**src/rtl/fir_coeff_loader.sv**
```systemverilog
// Coefficient loader: turns a valid/ready coefficient stream into FIR control-register
// writes (CLEAR, one STORE per tap, closing NOP) and stalls the FIR MAC for the whole load.
module fir_coeff_loader #(
  parameter int TAP       = 32,
  parameter int DIM_COEFF = 16,
  parameter int GAP       = 2
) (
  input  logic                 clk,
  input  logic                 rst,
  input  logic                 start,
  input  logic [7:0]           n_taps,
  input  logic [DIM_COEFF-1:0] coeff_in,
  input  logic                 coeff_valid,
  output logic                 coeff_ready,
  output logic                 we_out,
  output logic [31:0]          cr_out,
  output logic                 stall_out,
  output logic                 busy,
  output logic                 done,
  output logic                 err
);

  typedef enum logic [2:0] {
    S_IDLE, S_CLR, S_GAP, S_WAIT, S_STO, S_NOP, S_FIN
  } state_t;

  typedef struct packed {
    logic [DIM_COEFF-1:0] coeff;
    logic [7:0]           idx;
    logic [3:0]           op;
    logic [3:0]           rsvd;
  } cr_t;

  localparam logic [3:0] OP_NOP = 4'h0;
  localparam logic [3:0] OP_CLR = 4'h1;
  localparam logic [3:0] OP_STO = 4'h2;
  localparam logic [3:0] GAP_M1 = 4'(GAP - 1);
  localparam logic [8:0] TAP_W  = 9'(TAP);

  state_t     state;
  logic [7:0] n_lat;
  logic [7:0] idx;
  logic [3:0] gap_cnt;
  logic       start_ok;
  cr_t        clr_w, sto_w, nop_w;

  assign start_ok  = (n_taps != 8'd0) && ({1'b0, n_taps} <= TAP_W);
  assign stall_out = busy;

  always_comb begin
    clr_w = '{coeff: '0,       idx: 8'd0, op: OP_CLR, rsvd: 4'h0};
    sto_w = '{coeff: coeff_in, idx: idx,  op: OP_STO, rsvd: 4'h0};
    nop_w = '{coeff: '0,       idx: 8'd0, op: OP_NOP, rsvd: 4'h0};
  end

  // Outputs are registered on the transition into the state that owns them,
  // so each state's output is visible during that state's cycle.
  always_ff @(posedge clk or posedge rst) begin
    if (rst) begin
      state       <= S_IDLE;
      n_lat       <= 8'd0;
      idx         <= 8'd0;
      gap_cnt     <= 4'd0;
      coeff_ready <= 1'b0;
      we_out      <= 1'b0;
      cr_out      <= 32'h0;
      busy        <= 1'b0;
      done        <= 1'b0;
      err         <= 1'b0;
    end else begin
      we_out <= 1'b0;
      done   <= 1'b0;
      err    <= 1'b0;
      case (state)
        S_IDLE: begin
          if (start) begin
            if (start_ok) begin
              n_lat  <= n_taps;
              idx    <= 8'd0;
              we_out <= 1'b1;
              cr_out <= clr_w;
              busy   <= 1'b1;
              state  <= S_CLR;
            end else begin
              err <= 1'b1;
            end
          end
        end
        S_CLR: begin
          gap_cnt <= GAP_M1;
          state   <= S_GAP;
        end
        S_GAP: begin
          if (gap_cnt == 4'd0) begin
            if (idx < n_lat) begin
              coeff_ready <= 1'b1;
              state       <= S_WAIT;
            end else begin
              we_out <= 1'b1;
              cr_out <= nop_w;
              state  <= S_NOP;
            end
          end else begin
            gap_cnt <= gap_cnt - 4'd1;
          end
        end
        S_WAIT: begin
          if (coeff_valid && coeff_ready) begin
            coeff_ready <= 1'b0;
            we_out      <= 1'b1;
            cr_out      <= sto_w;
            state       <= S_STO;
          end
        end
        S_STO: begin
          idx     <= idx + 8'd1;
          gap_cnt <= GAP_M1;
          state   <= S_GAP;
        end
        S_NOP: begin
          done  <= 1'b1;
          busy  <= 1'b0;
          state <= S_FIN;
        end
        S_FIN: state <= S_IDLE;
        default: state <= S_IDLE;
      endcase
    end
  end

endmodule

```
**config.mk**
```make
export PLATFORM = ihp-sg13g2
export DESIGN_NAME = fir_coeff_loader
export DESIGN_NICKNAME = d
export VERILOG_FILES = /design/src/rtl/fir_coeff_loader.sv
export SDC_FILE = /design/constraint.sdc
export NUM_CORES = 1
export LEC_CHECK = 0
export ABC_AREA = 1
export BUFFER_PORTS_ARGS = -buffer_cell sg13g2_buf_4
export CORE_ASPECT_RATIO = 1.25
export CORE_MARGIN = 24
export CORE_UTILIZATION = 35
export DETAILED_ROUTE_END_ITERATION = 10
export PLACE_DENSITY = 0.64
export SYNTH_ARGS = -nofsm -noshare
export SYNTH_HDL_FRONTEND = slang
export SYNTH_SLANG_ARGS = --single-unit
```
**constraint.sdc**
```tcl
create_clock -name clk -period 4.3 [get_ports clk]
set_clock_uncertainty 0.05 [all_clocks]
set_input_delay 0.86 -clock clk [delete_from_list [all_inputs] [get_ports clk]]
set_output_delay 0.86 -clock clk [all_outputs]
set_load 0.02 [all_outputs]
```
---- Word-level counts from Yosys, hierarchy flattened ----
Cells that the tools add are included.
storage, ports and cells
  word-level logic and storage cells ...... 78
  bits in registers ....................... 60
  input bits .............................. 28
cells by class
  add/sub/neg operators ................... 2
  equality and inequality tests ........... 12
  reduce and logical (&&, ||, !) cells .... 18
  order comparisons ....................... 2
  mux-type cells .......................... 34
operators with widths
  kind                                                 count
  2-to-1 mux 32 bit                                    5
  one-hot mux 32 bit (3 select lines)                  1
  2-to-1 mux 8 bit                                     2
  one-hot mux 8 bit (2 select lines)                   1
  2-to-1 mux 3 bit                                     5
  one-hot mux 3 bit (5 select lines)                   1
  2-to-1 mux 1 bit                                     14
  inequality test 2 bit, second input constant         7
  AND reduction 3 bit                                  3
  adder 8 x 1 -> 8 bit, second input constant          1
  <= comparator 8 x 6 -> 1 bit, second input constant  1
  < comparator 8 bit                                   1
  one-hot mux 4 bit (2 select lines)                   1
  AND reduction 4 bit                                  2
  nonzero test 2 bit                                   4
  nonzero test 8 bit                                   1
  equality test 3 x 2 -> 1 bit, second input constant  2
  equality test 3 bit, second input constant           2
  AND reduction 6 bit                                  1
  logical NOT 4 bit                                    1
  2-to-1 mux 4 bit                                     1
  one-hot mux 1 bit (2 select lines)                   2
  subtractor 4 x 1 -> 4 bit, second input constant     1
  equality test 3 x 1 -> 1 bit, second input constant  1
  other kinds (6)                                      7

---- Depth between registers and ports, before layout ----
Gate-level depths: netlist of the first run.
  depth after elaboration ................. 5
  gate-level depth with buffers ........... 15
  mapped depth without buffers ............ 14

---- Worst setup path before layout of the first run ----
Ideal clock, no wire load.
  path type ............................... in2reg
  from .................................... input port n_taps[3]
  to ...................................... register cr_out[25]
  slack ................................... 2.293 ns
  stages .................................. 11
  data arrival time ....................... 1.839 ns
  cells stage by stage .................... nor2_2 -> nand2_2 -> o21ai_1 -> nand3_1 -> nand2_2 -> nand2_2 -> nor2_2 -> nand2_2 -> buf_8 -> nand2_2 -> nand2_2
on the way
  longest elaborated chain between the ends .. 4
ends and longest elaborated chain
  what                                                                       RTL line  text
  start, declared                                                            11        input logic [7:0] n_taps,
  <= comparator 8 x 6 -> 1 bit / nonzero test 8 bit (equally long branches)  47        assign start_ok = (n_taps != 8'd0) && ({1'b0, n_taps} <= TAP_W);
  logical AND 1 bit *                                                        47
  inequality test 2 bit (no source line) *                                   n/a
  AND reduction 6 bit (no source line) *                                     n/a
  end signal, assigned                                                       81        cr_out <= clr_w;
  end signal, assigned                                                       100       cr_out <= nop_w;
  end signal, assigned                                                       111       cr_out <= sto_w;
  end, declared                                                              16        output logic [31:0] cr_out,
Every way passes the cells marked *; elsewhere a longest branch is shown, timed or not.
A chain may end at the register's enable or synchronous reset.

---- Final worst setup path of the first run ----
  from .................................... input port n_taps[3]
  to ...................................... register cr_out[18]
Same word-level chain as after synthesis.

==> impl_metrics.json, run 1 <==
{
  "run_status": "complete, no violations",
  "end_kind": "flop",
  "core_um2": 13800,
  "max_freq_mhz": 452,
  "layout_common_cells": "buf_4 (68), dfrbpq_1 (54), nand2_1 (50)",
  "power.density_nw_per_um2": 145,
  "ys_warn_count": 1,
  "htreeDepth": 3,
  "place.gp.congestion": 0.518,
  "p_seq_share_pct": 75.7,
  "r2r_slack_ps": 2430,
  "port_buffers": 59,
  "grt_max_degree": 9,
  "syn_to_final_growth_pct": 19.4,
  "start_util_pct": 36.6,
  "critPathMostFrequentCell": "nand2_2",
  "post-cts-setup-buffers": 0,
  "final_area_um2": 6010,
  "clock-sinks": 54,
  "sw_frac_of_total_pct": 13.4,
  "first_pass_iters": 4,
  "ys_seq_elements": 54,
  "clk_latency_ps": 230,
  "dr.first_iter.drc_count": 121,
  "critPathArrivalTime_ps": 2280,
  "min_path_type": "flop to flop",
  "critPathSlowestCell": "buf_1",
  "num_antenna_cells": 0,
  "setup_tns_ps": 0,
  "num_vias": 2191,
  "cts_resized": 0,
  "netlist.top_cell.by_area": "dfrbpq_1",
  "reg2reg_to": "cr_out[18]",
  "antenna_found_initial": 0,
  "min-delay-start": "gap_cnt[3]",
  "cts_tree": "built",
  "std_cell_rows": 34,
  "seq_area_frac_synth_pct": 52.6,
  "fillers": 877,
  "hold_slack_ps": 222,
  "ctsLongestPathBuffers": 2,
  "clkTransAtPathRegs_ps": 50,
  "drive_gt1_share_pct": 30.2,
  "startpoint_type": "input pin",
  "cts_hold_buf": 0,
  "netlist_top_cells_area": "dfrbpq_1 (53%), nand2_2 (9.1%), nand2_1 (7.2%)",
  "grt_usage_pct": 4.63,
  "hold_viol": 0,
  "cp.buffers_inverters": 3,
  "dieArea_um2": 28300,
  "p_int_uw": 752,
  "grt_busiest_layer": "Metal2",
  "rsz0062_at_grt": "false",
  "grtUsagemetal4_pct": 0,
  "drc": 0,
  "finalCritPeriodShare_pct": 51.5,
  "clkPwrFrac_pct": 20.9,
  "r2r_start": "idx[1]",
  "metal3_usage_pct": 7.80,
  "crit_chain": "buf_4 -> nor2_2 -> nand2_2 -> o21ai_1 -> nand3_1 -> nand2_2 -> nand2_2 -> nor2_2 -> nand2_2 -> buf_1 -> buf_1 -> nand2_2 -> nand2_2",
  "final_common_cell": "buf_4",
  "synthesis.instances": 325,
  "cts_root_buf": "buf_4",
  "relSlewSlack_pct": 84.1,
  "cp.required_ps": 4370,
  "chipWidth_um": 155,
  "syn-cell-area_um2": 5030,
  "routedWlPerCell_um": 23.0,
  "pwr-share-comb_pct": 3.5,
  "crit_path_max_incr_delay_ps": 230,
  "die_h_um": 182,
  "critPathMaxFanout": 8,
  "metal2_usage_pct": 11.0,
  "ant_nets": 0,
  "leakage_uw": 0.512,
  "whs_endpoint": "gap_cnt[3]",
  "drv_fanout": 0,
  "tap_cells": 0,
  "ys_types": 23,
  "grt_pass1_vias": 2318,
  "period_needed_ps": 2210,
  "crit_family": "simple AND/OR/NAND/NOR gates",
  "placed_area_um2": 5860,
  "synth_top_cell_area_share_pct": 52.6,
  "holdPathStages": 2,
  "ir_drop_uv": 1850,
  "io-pin-count": 66,
  "finalPower_uw": 868,
  "r2r_cells": 15,
  "power.switching_uw": 116,
  "routed_via_density": 5.42,
  "slew_viol_final": 0,
  "drt-total-wl_mm": 9.28,
  "tightestPinTransition_ps": 399,
  "hpwl_mm": 7.68,
  "cts_buffers": 9,
  "critPathKind": "input pin to flop",
  "nets": 432,
  "grt_pass1_wl_mm": 14.7,
  "drv_cap": 0,
  "grt_overflow_total": 0,
  "setup_viol": 0,
  "syn_avg_cell_area_um2": 15.5
}
[cell families (layout without fill, tap and decap cells)]
logic type / after synthesis / count (layout) / synth area share, %
simple gates: 180 / 180 / 31.5
flops: 54 / 54 / 52.6
buf+inv: 53 / 127 / 8.44
compound gates: 35 / 35 / 6.70
other cells: 1 / 6 / 0.144
xor+xnor: 1 / 1 / 0.289
mux: 1 / 1 / 0.361
[worst max-delay path by stage]
stage,depth (start not counted),start,slack (ps),endpoint
final,13,n_taps[3],2090,cr_out[18]
after global routing,13,n_taps[1],1940,cr_out[21]
after CTS,13,n_taps[3],2080,cr_out[23]
after detailed placement,13,n_taps[1],1840,cr_out[23]
after global placement,13,n_taps[1],1900,cr_out[21]
after floorplan,1,rst,2240,busy
[flip-flops by register name, summed over array words and instances, names as in the netlist]
name,cells
cr_out,26
idx,8
n_lat,8
gap_cnt,4
state,3
busy,1
coeff_ready,1
done,1
err,1
we_out,1
[metrics by stage]
| stage | util, % | worst slack, ps | std cells |
|---|---|---|---|
| floorplan | - | 2240 | 330 |
| global placement | 42.6 | 1900 | 393 |
| detailed placement | 42.6 | 1840 | 393 |
| CTS | 43.7 | 2080 | 404 |
| global route | 43.7 | 1940 | 404 |
| finish | 43.7 | 2090 | 404 |
[power by group through the flow]
stage	Sequential [µW]	Clock, µW	Combinational (µW)
after floorplan	667	0	13.4
after global placement	666	0	29.9
after detailed placement	666	0	30.1
after CTS	657	190	30.3
after global routing	656	207	33.0
final	657	181	30.0
[per-layer routing]
layer	share of wire, %	wire length [µm]	up-vias
Metal1	-	-	1211
Metal2	51	4730	952
Metal3	48	4450	28
Metal4	1.1	98	0
Metal5	0	0	-
[cell usage after synthesis]
cell,instances
a21o_1,2
inv_1,31
a21oi_1,6
nor2_1,25
tielo,1
buf_1,10
nand3_1,30
buf_8,5
inv_4,2
dfrbpq_1,54
and2_1,1
nor3_1,7
nor2b_1,18
a22oi_1,7
o21ai_1,20
xnor2_1,1
nand2_2,42
nand2_1,50
nor2_2,6
nand2b_1,1
inv_2,4
buf_4,1
mux2_1,1
[worst reg2reg max path: cells and delay by family, from the launching register on]
kind | cells | stage delay [ps]
flops | 1 | 220
buf+inv | 3 | 590
simple gates | 12 | 890
[cell type report]
cell class                      count  area, µm²  share of cell area, %
Sequential cell                    54       2650                   44.0
Multi-Input combinational cell    217       1950                   32.5
Timing Repair Buffer               79       1000                   16.7
Inverter                           37        220                   3.66
Clock buffer                        9        131                   2.18
Tie cell                            6       43.5                  0.725
Clock inverter                      2       10.9                  0.181
Note: power is estimated with default switching activity, not from simulation.
==> run 2: changes to the inputs <==
==> constraint.sdc (replaced) <==
create_clock -name clk -period 2.15 [get_ports clk]
set_clock_uncertainty 0.05 [all_clocks]
set_input_delay 0.43 -clock clk [delete_from_list [all_inputs] [get_ports clk]]
set_output_delay 0.43 -clock clk [all_outputs]
set_load 0.02 [all_outputs]
==> impl_metrics.json, run 2 (same netlist as run 1, synthesis figures left out) <==
{
  "end_kind": "flop",
  "rsz0062_at_grt": "false",
  "regArea_um2": 2650,
  "routedWlPerCell_um": 23.3,
  "grt_usage_pct": 4.77,
  "chipWidth_um": 155,
  "cts_root_buf": "buf_4",
  "core_um2": 13800,
  "setup_ws_ps": 551,
  "die_h_um": 182,
  "setup_tns_ps": 0,
  "largest_reg_flops": 26,
  "routed_via_density": 5.36,
  "ir_drop_uv": 4610,
  "fillers": 863,
  "post-cts-setup-buffers": 0,
  "dieArea_um2": 28300,
  "drc": 0,
  "whs_endpoint": "gap_cnt[3]",
  "cts_buffers": 9,
  "max_freq_mhz": 626,
  "cts_tree": "built",
  "relSlewSlack_pct": 83.6,
  "final_common_cell": "buf_4",
  "antenna_found_initial": 0,
  "layout_common_cells": "buf_4 (68), dfrbpq_1 (54), nand2_1 (50)",
  "grt_max_degree": 9,
  "drive_gt1_share_pct": 30.0,
  "min-delay-start": "gap_cnt[3]",
  "cp.required_ps": 2220,
  "slew_viol_final": 0,
  "dr.first_iter.drc_count": 125,
  "period_needed_ps": 1600,
  "htreeDepth": 3,
  "start_util_pct": 36.6,
  "r2r_cells": 13,
  "drv_fanout": 0,
  "cts_hold_buf": 0,
  "leakage_uw": 0.515,
  "critPathArrivalTime_ps": 1670,
  "port_buffers": 59,
  "largest_register": "cr_out",
  "critPathMaxFanout": 7,
  "clkTransAtPathRegs_ps": 50,
  "pre_cts_ws_ps": 319,
  "place.gp.congestion": 0.524,
  "power.density_nw_per_um2": 290,
  "first_pass_iters": 4,
  "syn_to_final_growth_pct": 19.8,
  "r2r_start": "state[1]",
  "grt_pass1_vias": 2371,
  "r2r_slack_ps": 580,
  "num_antenna_cells": 0,
  "num_vias": 2180,
  "ant_nets": 0,
  "io-pin-count": 66,
  "drv_cap": 0,
  "clk_latency_ps": 240,
  "nets": 435,
  "grt_pass1_wl_mm": 15.2,
  "setup_viol": 0,
  "reg_top3": "cr_out x26, idx x8, n_lat x8",
  "hold_viol": 0,
  "tap_cells": 0,
  "finalCritPeriodShare_pct": 74.4,
  "critPathKind": "input pin to flop",
  "grt_overflow_total": 0,
  "std_cell_rows": 34,
  "min_path_type": "flop to flop",
  "reg2reg_to": "cr_out[22]",
  "run_status": "complete, no violations",
  "startpoint_type": "input pin",
  "clock-sinks": 54,
  "startpoint": "n_taps[3]",
  "drt-total-wl_mm": 9.47,
  "hpwl_mm": 7.84,
  "multi_input_area_um2": 1950,
  "cts_resized": 0,
  "holdPathStages": 2,
  "tightestPinTransition_ps": 411,
  "ctsLongestPathBuffers": 2
}
==> run 2: cell types whose count changed in the layout (fill, tap and decap cells not counted) <==
cell / delta
buf_1: +3
==> run 2: metrics by stage <==
stage / cell area, µm² / hold WS (ps) / util, % / total power, µW / cells
floorplan: 5070 / 197 / - / 1360 / 330
global placement: 5890 / 209 / 42.8 / 1390 / 396
detailed placement: 5890 / 210 / 42.8 / 1390 / 396
CTS: 6030 / 225 / 43.8 / 1760 / 407
global route: 6030 / 257 / 43.8 / 1800 / 407
finish: 6030 / 223 / 43.8 / 1750 / 407
==> run 2: layout make-up <==
type	instances	share of cell area, %
Tie cell	6	0.722
Timing Repair Buffer	82	17.0
Clock inverter	2	0.181
Multi-Input combinational cell	217	32.4
Sequential cell	54	43.9
Clock buffer	9	2.17
Inverter	37	3.64
==> run 2: how the worst max path moves through the flow <==
stage	cells after the start	to	slack, ps
after floorplan	1	busy	520
after global placement	12	cr_out[29]	370
after detailed placement	12	cr_out[22]	320
after CTS	12	cr_out[22]	570
after global routing	13	cr_out[22]	380
final	12	cr_out[22]	550
==> run 2: report_power, final <==
part           switching, µW  internal [µW]  total (µW)
clock network            215            157         373
registers                  0           1310        1310
logic                   27.6           32.2        59.9
total                    243           1500        1750
==> run 2: worst max-delay path, stage by stage <==
cell and delay, ps:
buf_4 60, nor2_2 60, nand2_2 60, o21ai_1 120
nand3_1 180, nand2_2 70, nand2_2 80, nor2_2 150
nand2_2 150, buf_1 210, nand2_2 70, nand2_2 40
==> run 2: routing by layer <==
metal   wire length, µm  GRT usage, %  part of all wire [%]
Metal2             4970          12.2                    52
Metal3             4340          7.39                    46
Metal4              153        0.0159                   1.6
Metal5                9             0                 0.095
==> run 3: changes to the inputs <==
==> constraint.sdc (replaced) <==
create_clock -name clk -period 1.5 [get_ports clk]
set_clock_uncertainty 0.05 [all_clocks]
set_input_delay 0.3 -clock clk [delete_from_list [all_inputs] [get_ports clk]]
set_output_delay 0.3 -clock clk [all_outputs]
set_load 0.02 [all_outputs]
==> impl_metrics.json, run 3 (same netlist as run 1, synthesis figures left out) <==
{
  "setup_tns_ps": 0,
  "critPathSlowestCell": "dfrbpq_1",
  "hold_viol": 0,
  "reg_top3": "cr_out x26, idx x8, n_lat x8",
  "finalCritPeriodShare_pct": 89.5,
  "die_h_um": 182,
  "crit_chain": "nor2_1 -> inv_1 -> nor2_2 -> o21ai_1 -> inv_2 -> nor2_2 -> nand2_2 -> nor2_2 -> nand2_2 -> buf_4 -> nand2_2 -> nand2_2",
  "chipWidth_um": 155,
  "crit_path_max_incr_delay_ps": 220,
  "end_kind": "flop",
  "routedWlPerCell_um": 22.0,
  "grt_usage_pct": 4.59,
  "syn_to_final_growth_pct": 24.1,
  "tightestPinTransition_ps": 280,
  "critPathArrivalTime_ps": 1420,
  "power.density_nw_per_um2": 400,
  "relSlewSlack_pct": 88.8,
  "critPathMaxFanout": 8,
  "num_vias": 2195,
  "largest_reg_flops": 26,
  "slew_viol_final": 0,
  "core_um2": 13800,
  "drv_fanout": 0,
  "drv_cap": 0,
  "largest_register": "cr_out",
  "hpwl_mm": 7.63,
  "htreeDepth": 3,
  "port_buffers": 59,
  "place_inst": 404,
  "ctsLongestPathBuffers": 2,
  "ant_nets": 0,
  "critPathKind": "flop to flop",
  "clkTransAtPathRegs_ps": 50,
  "io-pin-count": 66,
  "rsz0062_at_grt": "false",
  "dieArea_um2": 28300,
  "nets": 444,
  "drc": 0,
  "setup_viol": 0,
  "grt_pass1_wl_mm": 14.7,
  "tap_cells": 0,
  "start_util_pct": 36.6,
  "drive_gt1_share_pct": 33.9,
  "dr.first_iter.drc_count": 92,
  "fillers": 849,
  "cp.required_ps": 1580,
  "clk_latency_ps": 230,
  "cts_hold_buf": 0,
  "place.gp.congestion": 0.530,
  "grt_pass1_vias": 2307,
  "std_cell_rows": 34,
  "cts_root_buf": "buf_4",
  "cts_tree": "built",
  "routed_via_density": 5.28,
  "run_status": "complete, no violations",
  "drt-total-wl_mm": 9.17,
  "max_freq_mhz": 745,
  "num_antenna_cells": 0,
  "first_pass_iters": 4,
  "critPathMostFrequentCell": "nand2_2",
  "min_path_type": "input pin to flop",
  "startpoint_type": "flop",
  "cts_buffers": 9,
  "layout_common_cells": "buf_4 (73), dfrbpq_1 (53), nand2_1 (50)",
  "ir_drop_uv": 7880,
  "period_needed_ps": 1340,
  "grt_max_degree": 9,
  "clock-sinks": 54,
  "leakage_uw": 0.506,
  "antenna_found_initial": 0,
  "final_common_cell": "buf_4",
  "grt_overflow_total": 0,
  "final_cells": 416
}
-- run 3: changes by cell type in the layout (fill, tap and decap cells not counted), sizes merged --
| cell | change |
|---|---|
| buf | +9 |
-- run 3: power by group --
part	internal [µW]	switching, µW	total, µW
clock network	225	297	522
logic	48.6	40.8	89.5
registers	1880	0	1880
-- run 3: area by class of cell --
type                       instances  area, µm²  area share [%]
sequential                        54       2650            42.4
timing repair buffer              91       1230            19.7
clock inverter                     2       10.9           0.174
inverter                          37        221            3.54
clock buffer                       9        131            2.09
tie                                6       43.5           0.697
multi-input combinational        217       1960            31.4
-- run 3: worst paths after layout --
check,depth (start not counted),slack [ps],start,to
worst min-delay path,3,180,n_taps[3],n_lat[3]
worst min register to register,2,230,gap_cnt[3],gap_cnt[3]
worst max register to register,12,160,state[2],cr_out[29]
worst max-delay path,12,160,state[2],cr_out[29]
min in group asynchronous,2,280,rst,done
max in group asynchronous,4,690,rst,cr_out[30]
-- run 3: repair_timing --
item | in CTS | in global routing
setup buffers | 0 | 1
endpoints found under the hold margin | 0 | 0
resized for setup | 0 | 2
setup endpoints to repair | 0 | 24
-- run 3: routing by layer --
layer / GRT usage (%) / wire length, µm / vias up
Metal1: - / - / 1239
Metal2: 11.6 / 4910 / 934
Metal3: 7.16 / 4180 / 20
Metal4: 0 / 71 / 2
Metal5: 0 / 3 / -
-- run 3: stage by stage --
stage / cell area [µm²] / utilization (%) / total power, µW / hold WS, ps / setup WS [ps]
3_3_place_gp: 6080 / 44.2 / 2000 / 209 / 32.2
2_1_floorplan: 5070 / - / 1950 / 197 / 53.1
5_1_grt: 6250 / 45.4 / 2570 / 162 / 11.9
4_1_cts: 6220 / 45.2 / 2520 / 166 / 38.5
3_5_place_dp: 6080 / 44.2 / 2000 / 214 / -7.55
6_report: 6250 / 45.4 / 2500 / 182 / 157
-- run 3: worst max-delay path: cells and delay by family (launching register included) --
| family | cells | cell delay [ps] |
|---|---|---|
| flops | 1 | 220 |
| simple gates | 8 | 590 |
| buf+inv | 3 | 310 |
| compound gates | 1 | 60 |
